**src/rtl/pwm_pkg.sv**
```systemverilog
// Shared constants and the staging-record type for the multi-channel PWM block.
// The record is sized for the largest legal configuration; unused upper bits stay zero.
package pwm_pkg;

  localparam int CH_DEF = 4;
  localparam int CW_DEF = 8;
  localparam int CH_MAX = 16;
  localparam int CW_MAX = 16;

  typedef struct packed {
    logic [CW_MAX-1:0]             period;
    logic [CH_MAX-1:0][CW_MAX-1:0] duty;
    logic [CH_MAX-1:0]             dir;
  } pwm_stage_t;

endpackage

```
**src/rtl/pwm_chan.sv**
```systemverilog
// One PWM channel: active duty register, direction-change blanking and the
// registered compare output against the shared period counter.
module pwm_chan
  import pwm_pkg::*;
#(
  parameter int CW = CW_DEF
) (
  input  logic          clk,
  input  logic          rst_n,
  input  logic          en,
  input  logic [CW-1:0] cnt,
  input  logic          boundary,
  input  logic          apply,
  input  logic [CW-1:0] duty_new,
  input  logic          dir_change,
  output logic          pwm_out
);

  logic [CW-1:0] duty_act;
  logic          blank;

  // NOTE: sequential state uses non-blocking assignments so every register
  // samples pre-edge values; the reset branch is asynchronous and comes first.
  always_ff @(posedge clk or negedge rst_n) begin
    if (!rst_n) begin
      duty_act <= '0;
      blank    <= 1'b0;
      pwm_out  <= 1'b0;
    end else begin
      // Compare uses the duty/blank in force during the current count value.
      pwm_out <= en && !blank && (cnt < duty_act);
      if (apply) begin
        duty_act <= duty_new;
      end
      // A reversal silences the channel for one full period after it is applied.
      if (apply && dir_change) begin
        blank <= 1'b1;
      end else if (boundary) begin
        blank <= 1'b0;
      end
    end
  end

endmodule

```
**src/rtl/pwm_multi.sv**
```systemverilog
// Multi-channel PWM with a shared period counter, double-buffered settings that
// take effect at period boundaries, and per-channel direction-change blanking.
module pwm_multi
  import pwm_pkg::*;
#(
  parameter int CH = CH_DEF,
  parameter int CW = CW_DEF
) (
  input  logic             clk,
  input  logic             rst_n,
  input  logic             en,
  input  logic             load,
  input  logic [CW-1:0]    period,
  input  logic [CH*CW-1:0] duty,
  input  logic [CH-1:0]    dir_in,
  output logic [CH-1:0]    pwm_out,
  output logic [CH-1:0]    dir_out,
  output logic             period_end,
  output logic             pending
);

  logic [CW-1:0] cnt;
  logic [CW-1:0] period_act;
  pwm_stage_t    stage;
  pwm_stage_t    stage_in;
  logic          boundary;
  logic          apply;
  logic [CH-1:0] dir_new;
  logic [CH-1:0] dir_change;

  assign boundary   = en && (cnt == period_act);
  // While stopped there is no boundary to wait for, so staged values go in at once.
  assign apply      = pending && (boundary || !en);
  assign dir_new    = stage.dir[CH-1:0];
  assign dir_change = dir_new ^ dir_out;

  // NOTE: every variable assigned in always_comb gets a default first, so no
  // path leaves it unassigned and no latch is inferred.
  always_comb begin
    stage_in = '0;
    stage_in.period[CW-1:0] = period;
    for (int i = 0; i < CH; i++) begin
      stage_in.duty[i][CW-1:0] = duty[i*CW +: CW];
    end
    stage_in.dir[CH-1:0] = dir_in;
  end

  // A load always wins over a simultaneous apply: the new values wait for the next boundary.
  always_ff @(posedge clk or negedge rst_n) begin
    if (!rst_n) begin
      stage   <= '0;
      pending <= 1'b0;
    end else if (load) begin
      stage   <= stage_in;
      pending <= 1'b1;
    end else if (apply) begin
      pending <= 1'b0;
    end
  end

  always_ff @(posedge clk or negedge rst_n) begin
    if (!rst_n) begin
      cnt        <= '0;
      period_act <= '1;
      dir_out    <= '0;
      period_end <= 1'b0;
    end else begin
      period_end <= boundary;
      if (!en || boundary) begin
        cnt <= '0;
      end else begin
        cnt <= cnt + CW'(1);
      end
      if (apply) begin
        period_act <= stage.period[CW-1:0];
        dir_out    <= dir_new;
      end
    end
  end

  for (genvar g = 0; g < CH; g++) begin : g_chan
    pwm_chan #(
      .CW(CW)
    ) u_chan (
      .clk       (clk),
      .rst_n     (rst_n),
      .en        (en),
      .cnt       (cnt),
      .boundary  (boundary),
      .apply     (apply),
      .duty_new  (stage.duty[g][CW-1:0]),
      .dir_change(dir_change[g]),
      .pwm_out   (pwm_out[g])
    );
  end

endmodule

```
**config.mk**
```make
export PLATFORM = ihp-sg13g2
export DESIGN_NAME = pwm_multi
export DESIGN_NICKNAME = d
export VERILOG_FILES = /design/src/rtl/pwm_pkg.sv /design/src/rtl/pwm_chan.sv /design/src/rtl/pwm_multi.sv
export SDC_FILE = /design/constraint.sdc
export NUM_CORES = 1
export LEC_CHECK = 0
export ABC_AREA = 1
export ABC_CLOCK_PERIOD_IN_PS = 1150
export BUFFER_PORTS_ARGS = -buffer_cell sg13g2_buf_4
export CAP_MARGIN = 20
export CORE_UTILIZATION = 35
export DETAILED_ROUTE_END_ITERATION = 7
export GPL_ROUTABILITY_DRIVEN = 0
export HOLD_SLACK_MARGIN = 0.12
export PLACE_DENSITY = 0.53
export SETUP_SLACK_MARGIN = 0.3
export SLEW_MARGIN = 20
export SYNTH_ARGS = -nofsm -noshare
export SYNTH_HDL_FRONTEND = slang
export SYNTH_SLANG_ARGS = --single-unit
```
**constraint.sdc**
```tcl
create_clock -name clk -period 1.15 [get_ports clk]
set_input_delay 0.115 -clock clk [delete_from_list [all_inputs] [get_ports clk]]
set_output_delay 0.115 -clock clk [all_outputs]
set_load 0.03 [all_outputs]
```
### Yosys cells after proc, flatten, opt, wreduce, memory -nomap -nowiden

Cells that the tools add are included.

* $add $sub $neg: 1
* bitwise gates (word level): 1
* reductions and logical operators: 25
* equal/unequal tests: 1
* order comparisons: 4
* multiplexer cells: 8

Operators by type and width (number)
* $lt A8 B8 Y1: 4
* $logic_and A1 B1 Y1: 14
* $reduce_bool A2 Y1: 5
* $add A8 B1 Y8 const B: 1
* $eq A8 B8 Y1: 1
* $mux W8: 1
* $mux W1: 7
* $logic_not A1 Y1: 5
* $xor A4 B4 Y4: 1
* $logic_or A1 B1 Y1: 1

* flip-flop bits (word level): 106
* output and inout bits: 10

### Depth between registers and ports, before layout

Gate-level depths: netlist of run 1.

* depth after elaboration: 6
* gate-level depth with buffers: 14
* mapped depth without buffers: 11

### By module

Synthesis of run 1 repeated with hierarchy kept, for this count alone.

* cells, all modules: 489
* area total of the unflattened synthesis: 8868.0 sq um

Modules (own cells, without submodules)
* pwm_multi: area an instance 5102.1 sq um, instances 1, cells an instance 253
* pwm_chan: area an instance 941.5 sq um, instances 4, cells an instance 59

### Least setup slack after synthesis of run 1

OpenSTA, ideal clock, no wires.

* kind: register to register
* start: register cnt[1]
* end: register dir_out[0]
* data arrival time: 1.027 ns
* data required time: 1.031 ns
* clock period less this slack: 1.146 ns
* slack: 0.004 ns
* cell stages (with the launch flop): 14
* setup time: 0.119 ns
* path through: dfrbpq_1 -> buf_8 -> a21oi_1 -> and2_1 -> nand2_1 -> nor2b_2 -> nand2_2 -> nand2_2 -> buf_8 -> nand2_2 -> buf_8 -> buf_8 -> nand2_2 -> nand2_2

* longest elaborated chain between the ends: 4

Ends and longest elaborated chain
* from (decl): line pwm_multi.sv:22 `logic [CW-1:0] cnt;`
* from (signal assigned): line pwm_multi.sv:72 `cnt <= cnt + CW'(1);`
* $eq A8 B8 Y1: line pwm_multi.sv:31 `assign boundary = en && (cnt == period_act);`
* $logic_and A1 B1 Y1: line pwm_multi.sv:31
* $logic_or A1 B1 Y1: line pwm_multi.sv:33 `assign apply = pending && (boundary || !en);`
* $logic_and A1 B1 Y1: line pwm_multi.sv:33
* to (signal assigned): line pwm_multi.sv:76 `dir_out <= dir_new;`
* to (decl): line pwm_multi.sv:17 `output logic [CH-1:0] dir_out,`

Every way passes these cells.
A chain may end at the register's enable or synchronous reset.

### Worst setup path after layout of run 1

* start: register period_act[1]
* end: register cnt[6]

* longest elaborated chain between the ends: 4

Ends and longest elaborated chain
* from (decl): line pwm_multi.sv:23 `logic [CW-1:0] period_act;`
* from (signal assigned): line pwm_multi.sv:75 `period_act <= stage.period[CW-1:0];`
* $eq A8 B8 Y1: line pwm_multi.sv:31
* $logic_and A1 B1 Y1: line pwm_multi.sv:31
* $logic_or A1 B1 Y1: line pwm_multi.sv:69 `if (!en || boundary) begin`
* $mux W8: line pwm_multi.sv:69

Every way passes these cells.

==> impl_metrics.ini, run 1 <==
[run_status]
outcome = complete, but fails checks
violations = max-fanout violations

[timing]
grt_setup_unrepaired = yes
worst_pin_slew_ns = 0.2250
finClkSkew_ns = 0.008529
finalCritPeriodShare_pct = 97.03
clock.fmax_mhz = 896.1
slew-limit-headroom_pct = 91.03
fanout_violations = 1
finalWorstPathRequiredPeriod_ns = 1.116
final_max_slew_viol_count = 0
setup_violations = 0
hold_violations = 0
whs_ns = 0.02485
final_critical_path_setup_slack_ns = 0.03410

[power]
power_mw = 9.812
ir_drop_worst_case_vdd_mv = 11.55
cellLeakagePower_nw = 886.4
powerDensity_nw_per_um2 = 799.7

[synthesis]
synth_cell_types = 24
synth-seq-area-share_pct = 58.50
synth_largest_type_area_fraction_pct = 58.50
yosys_warnings = 1
ys.flop_type = dfrbpq_1
postSynthRegisterBits = 106
synth_top_cell_by_area = dfrbpq_1
post_synth.cell_area_avg_um2 = 18.08
synth_top_cells_by_area = dfrbpq_1, nand2_1, mux2_1, nand3_1, nand2_2
syn_area_um2 = 8878
net_count_synth = 539
synth_cells = 491

[finish]
layout-drive-gt1-share_pct = 32.04
layout.cells.most_common_list = dfrbpq_1, nand2_1, buf_4, nand2_2, dlygate4sd3_1
ant_diodes = 0
synthesis_to_layout_area_growth_pct = 38.20
fin_area_um2 = 12270
layout.core_utilization_pct = 49.83
layout.nets = 715
layout_commonest_cell = dfrbpq_1

[floorplan]
placement_rows = 41
die_area_um2 = 37740
taps = 0
core_area_um2 = 24620
die_height_um = 194.3
chip_width_um = 194.3
initial_core_util_pct = 36.05
top_level_ports = 58

[clock_network]
clockRootBuffer = buf_8
clkSinkCount = 106
htree_levels = 4
clockBufferDepth = 2
tritoncts = done
cts_hold_repair.buffers = 48
insertion_delay_ns = 0.30
cts_buffers = 17
cts.reportedPaths.clkPinSlew_ns = 0.03

[grt]
grt_first_pass_wirelength_mm = 25.80
antenna_found_initial = 0
grt_max_degree = 17
vias_in_the_first_global_route = 4074
track_usage_pct = 6.056
grt-ovfl-total = 0

[placed_design]
port_bufs = 57
dpl_worst_slack_ns = -0.06352
place_hpwl_mm = 12.37
placed_area_um2 = 10080

[worst_hold_path]
worstHoldPathType = input pin to flip-flop

[drt]
routed_wl_mm = 16.32
post_drt_via_cell_ratio = 5.504
wire_length_per_cell_after_detailed_routing_um = 24.32
drt_pre_antenna_iters = 4
drtIter0Drc = 149
detail-route-antenna-nets = 0
post_route_drc_violation_count = 0
via_count = 3693

[worst_setup_path]
setup.worst_path.end_class = flip-flop
crit_path_max_fanout = 8
critical_path.startpoint_type = flip-flop
critical_path_arrival_ns = 1.28
cp.required_ns = 1.31
criticalPathCategory = flip-flop to flip-flop

[run]
timing.max_cap.violations = 0
==> synth_stat cells (2+ instances only) <==
master	instances
a21oi_1	7
a22oi_1	19
and2_1	2
buf_1	14
buf_2	7
buf_4	3
buf_8	8
dfrbpq_1	106
inv_1	32
inv_2	2
mux2_1	36
nand2_1	113
nand2_2	23
nand2b_1	8
nand3_1	46
nor2_1	21
nor2b_1	3
nor3_1	6
o21ai_1	26
xnor2_1	5
==> power by group <==
group	internal [mW]	switching, mW
clock network	2.10	1.05
registers	5.41	0.197
logic	0.618	0.438
total	8.13	1.68
==> path summary, 6_finish.rpt <==
check	startpoint	endpoint	slack, ns	depth (start not counted)
worst max-delay path	period_act[1]	cnt[6]	0.03	9
worst min-delay path	en	pending	0.02	3
worst max register to register	period_act[1]	cnt[6]	0.03	9
worst min register to register	g_chan[3].u_chan.blank	g_chan[3].u_chan.blank	0.29	2
max in group asynchronous	rst_n	stage[55]	0.33	4
min in group asynchronous	rst_n	g_chan[0].u_chan.duty_act[6]	0.41	2
==> area by class of cell <==
| cell class | instances | area (um2) |
|---|---|---|
| fill | 1355 | 12350 |
| sequential | 106 | 5215 |
| multi-input combinational | 318 | 3270 |
| timing repair buffer | 189 | 2776 |
| clock buffer | 17 | 749.3 |
| inverter | 35 | 226.8 |
| clock inverter | 6 | 32.66 |
==> per-layer routing <==
metal	vias to the layer above	global-route usage, %	routed length, um
Metal1	2050	-	-
Metal2	1587	14.92	8770
Metal3	54	9.687	7005
Metal4	2	0.1537	518
Metal5	-	0	22
==> critical path: stages, from the launching register on <==
cell and delay (ns):
dfrbpq_1 0.20, o21ai_1 0.13, nor2_2 0.05, nor2b_2 0.08, nand2_2 0.03, nand2_2 0.08
buf_4 0.11, buf_8 0.09, buf_1 0.09, nor3_2 0.11
==> flip-flops by register name (all words and copies together) (netlist names) <==
register and count:
dir_out 4, period_end 1, g_chan.u_chan.blank 4, cnt 8, stage 40, pending 1, period_act 8, g_chan.u_chan.pwm_out 4
dir_new 4, g_chan.u_chan.duty_act 32
==> logic make-up after synthesis <==
kind of cell              after synthesis  share of synthesized area [%]
AOI/OAI and AO/OA                      52                          5.694
xor gates and xnor gates                6                         0.9811
buffers and inverters                  67                          6.724
DFF                                   106                          58.50
muxes                                  36                          7.358
and+or+nand+nor                       224                          20.75
==> stage by stage <==
step / setup TNS [ns] / std cells
after floorplan: 0 / 491
after global placement: -0.04463 / 585
after detailed placement: -0.06352 / 585
after CTS: 0 / 665
after global routing: -0.8577 / 671
final: 0 / 671
==> repair_timing <==
item | 4_1_cts | 5_1_grt
endpoints found under the setup margin | 63 | 63
setup buffers | 9 | 6
resized for setup | 61 | 35
endpoints found under the hold margin | 51 | 5
pin swaps | 6 | 7
Power figures use the tool's default switching activity.
==> inputs of run 2 (changes only) <==
--- a/config.mk
+++ b/config.mk
@@ -5,7 +5,6 @@
 export SDC_FILE = /design/constraint.sdc
 export NUM_CORES = 1
 export LEC_CHECK = 0
-export ABC_AREA = 1
 export ABC_CLOCK_PERIOD_IN_PS = 1150
 export BUFFER_PORTS_ARGS = -buffer_cell sg13g2_buf_4
 export CAP_MARGIN = 20
@@ -13,7 +12,7 @@
 export DETAILED_ROUTE_END_ITERATION = 7
 export GPL_ROUTABILITY_DRIVEN = 0
 export HOLD_SLACK_MARGIN = 0.12
-export PLACE_DENSITY = 0.53
+export PLACE_DENSITY = 0.54
 export SETUP_SLACK_MARGIN = 0.3
 export SLEW_MARGIN = 20
 export SYNTH_ARGS = -nofsm -noshare
==> impl_metrics.ini, run 2 <==
[worst_setup_path]
critical-path-top-cell-by-count = buf_8
timing.critical_path.depth = 7
path_cells = xnor2_1 > nor4_2 > a21o_1 > nand2_2 > buf_8 > buf_8 > mux2_1
critical_path_arrival_ns = 1.33
setup.worst_path.end = g_chan[3].u_chan.duty_act[2]
setup.worst_path.end_class = flip-flop
timing.reg2reg.setup_slack_ns = 0.002
criticalPathCategory = flip-flop to flip-flop
regToRegEndpoint = g_chan[3].u_chan.duty_act[2]
critical_path.startpoint_type = flip-flop
cp_slowest_cell = dfrbpq_2
crit_path_max_fanout = 5
critical_path.n_buffers_inverters = 2
reg2reg_depth = 7
worstReg2RegStart = period_act[6]
cp.required_ns = 1.33
worstSetupStartpoint = period_act[6]
slowest_delay_ns = 0.19
worst_path_dominant_cell_family = simple AND/OR/NAND/NOR gates

[synthesis]
ys.flop_type = dfrbpq_1
net_count_synth = 415
synth-seq-area-share_pct = 61.63
yosys_warnings = 1
synth_top_cell_by_area = dfrbpq_1
synth_top_cells_by_area = dfrbpq_1, mux2_1, o21ai_1, xnor2_1, nand2b_1
synth_cells = 367
synth_cell_types = 24
netlist_top_cells_count = dfrbpq_1, mux2_1, o21ai_1
synth_most_common_cell = dfrbpq_1
syn_area_um2 = 8426
post_synth.cell_area_avg_um2 = 22.96
postSynthRegisterBits = 106
synth_largest_type_area_fraction_pct = 61.63

[run_status]
violations = max-fanout violations
outcome = complete, but fails checks

[clock_network]
insertion_delay_ns = 0.30
tritoncts = done
cts.reportedPaths.clkPinSlew_ns = 0.03
clkSinkCount = 106
clockBufferDepth = 2
htree_levels = 4
cts_buffers = 17
clockRootBuffer = buf_8

[timing]
finalCritPeriodShare_pct = 99.84
final_max_slew_viol_count = 0
hold_violations = 0
setup_violations = 0
fanout_violations = 1
finalWorstPathRequiredPeriod_ns = 1.148
clock.fmax_mhz = 871.0
worst_pin_slew_ns = 0.2381
slew-limit-headroom_pct = 90.51
finClkSkew_ns = 0.003905
grt_setup_unrepaired = yes

[grt]
grt_max_degree = 17
grt-ovfl-total = 0
track_usage_pct = 5.585
globalRoutemetal4Util_pct = 0
grtUsagemetal2_pct = 13.90
vias_in_the_first_global_route = 3395
grt_most_used_layer = Metal2
antenna_found_initial = 0
grt_first_pass_wirelength_mm = 22.68
global_route.usage.metal3_pct = 8.962

[floorplan]
die_height_um = 190.2
taps = 0
top_level_ports = 58
die_area_um2 = 36160
placement_rows = 40
chip_width_um = 190.2
core_area_um2 = 23370
initial_core_util_pct = 36.06

[drt]
wire_length_per_cell_after_detailed_routing_um = 25.89
post_route_drc_violation_count = 0
via_count = 3084
routed_wl_mm = 14.47
post_drt_via_cell_ratio = 5.517
drtIter0Drc = 99
drt_pre_antenna_iters = 4
detail-route-antenna-nets = 0

[finish]
largest_register_ff_count = 40
sequential_cell_area_um2 = 5211
layout.cells.most_common_list = dfrbpq_1, mux2_1, buf_4, buf_1, dlygate4sd3_1
layout_commonest_cell = dfrbpq_1
fillers = 1247
ant_diodes = 0
layout.core_utilization_pct = 50.36
top_regs = stage: 40 flops, g_chan.u_chan.duty_act: 32 flops
layout-drive-gt1-share_pct = 24.87
largest-register = stage
synthesis_to_layout_area_growth_pct = 39.69
layout.nets = 594
multi_input_combinational_cell_area_um2 = 2994

[worst_hold_path]
worstHoldPathType = input pin to asynchronous set/reset pin

[placed_design]
place_hpwl_mm = 10.90
port_bufs = 57

[power]
power_mw = 9.978
powerDensity_nw_per_um2 = 847.7
cellLeakagePower_nw = 839.3
ir_drop_worst_case_vdd_mv = 19.18

[run]
timing.max_cap.violations = 0
run 2: cell count changes after synthesis, sizes merged, moves of 5 or more:
| cell | before | now |
|---|---|---|
| xnor2 | 5 | 18 |
| nor2 | 21 | 14 |
| nand2b | 8 | 22 |
| buf | 32 | 20 |
| a221oi | 0 | 6 |
| nand3 | 46 | 5 |
| inv | 35 | 13 |
| a22oi | 19 | 5 |
| nor3 | 7 | 1 |
| nor2b | 4 | 9 |
| nand2 | 136 | 21 |
| mux2 | 36 | 80 |
run 2: where the power goes:
group / internal, mW / switching [mW]
Sequential: 5.46 / 0.216
Clock: 2.19 / 1.08
Combinational: 0.689 / 0.347
run 2: through the flow:
stage | cells | setup TNS, ns | worst slack [ns] | area, um2 | hold slack (ns)
global route | 559 | -3.106 | -0.07963 | 11770 | 0.1276
finish | 559 | 0 | 0.001855 | 11770 | 0.1324
CTS | 551 | -0.04834 | -0.008308 | 11560 | 0.1256
floorplan | 367 | -0.3669 | -0.01992 | 8511 | 0.2005
global placement | 465 | 0 | 0.01768 | 9723 | 0.2708
detailed placement | 466 | 0 | 0.001917 | 9731 | 0.2682
run 2: timing repair:
item                       in CTS  in global routing
setup endpoints to repair      62                 78
hold buffers                   48                  1
pin swaps                       7                 20
hold endpoints to repair       51                  2
setup buffers                   5                  8
gates resized for setup        23                 26
run 2: cell families (layout without fill, tap and decap cells):
family	after synthesis	after routing	share of synthesized area (%)
xor+xnor	19	19	3.273
compound gates	51	51	6.156
flops	106	106	61.63
buf+inv	33	225	3.790
simple gates	78	78	7.924
mux	80	80	17.23
run 2: layout make-up:
cell class | count | area share, %
sequential | 106 | 44.27
clock buffer | 26 | 6.922
timing repair buffer | 180 | 22.37
clock inverter | 6 | 0.2775
inverter | 13 | 0.7245
multi-input combinational | 228 | 25.44
run 2: worst min-delay path by stage:
stage	startpoint	endpoint	slack [ns]	depth (start not counted)
4_1_cts	rst_n	stage[55]	0.13	2
6_report	rst_n	g_chan[3].u_chan.duty_act[7]	0.13	2
3_5_place_dp	g_chan[3].u_chan.blank	g_chan[3].u_chan.pwm_out	0.27	1
3_3_place_gp	stage[272]	period_act[0]	0.27	1
5_1_grt	rst_n	g_chan[3].u_chan.duty_act[7]	0.13	2
2_1_floorplan	en	g_chan[0].u_chan.pwm_out	0.20	2
run 2: per-layer routing:
| metal | up-vias | routed length [um] |
|---|---|---|
| Metal5 | - | 4 |
| Metal2 | 1319 | 7895 |
| Metal4 | 2 | 145 |
| Metal3 | 36 | 6424 |
| Metal1 | 1727 | - |
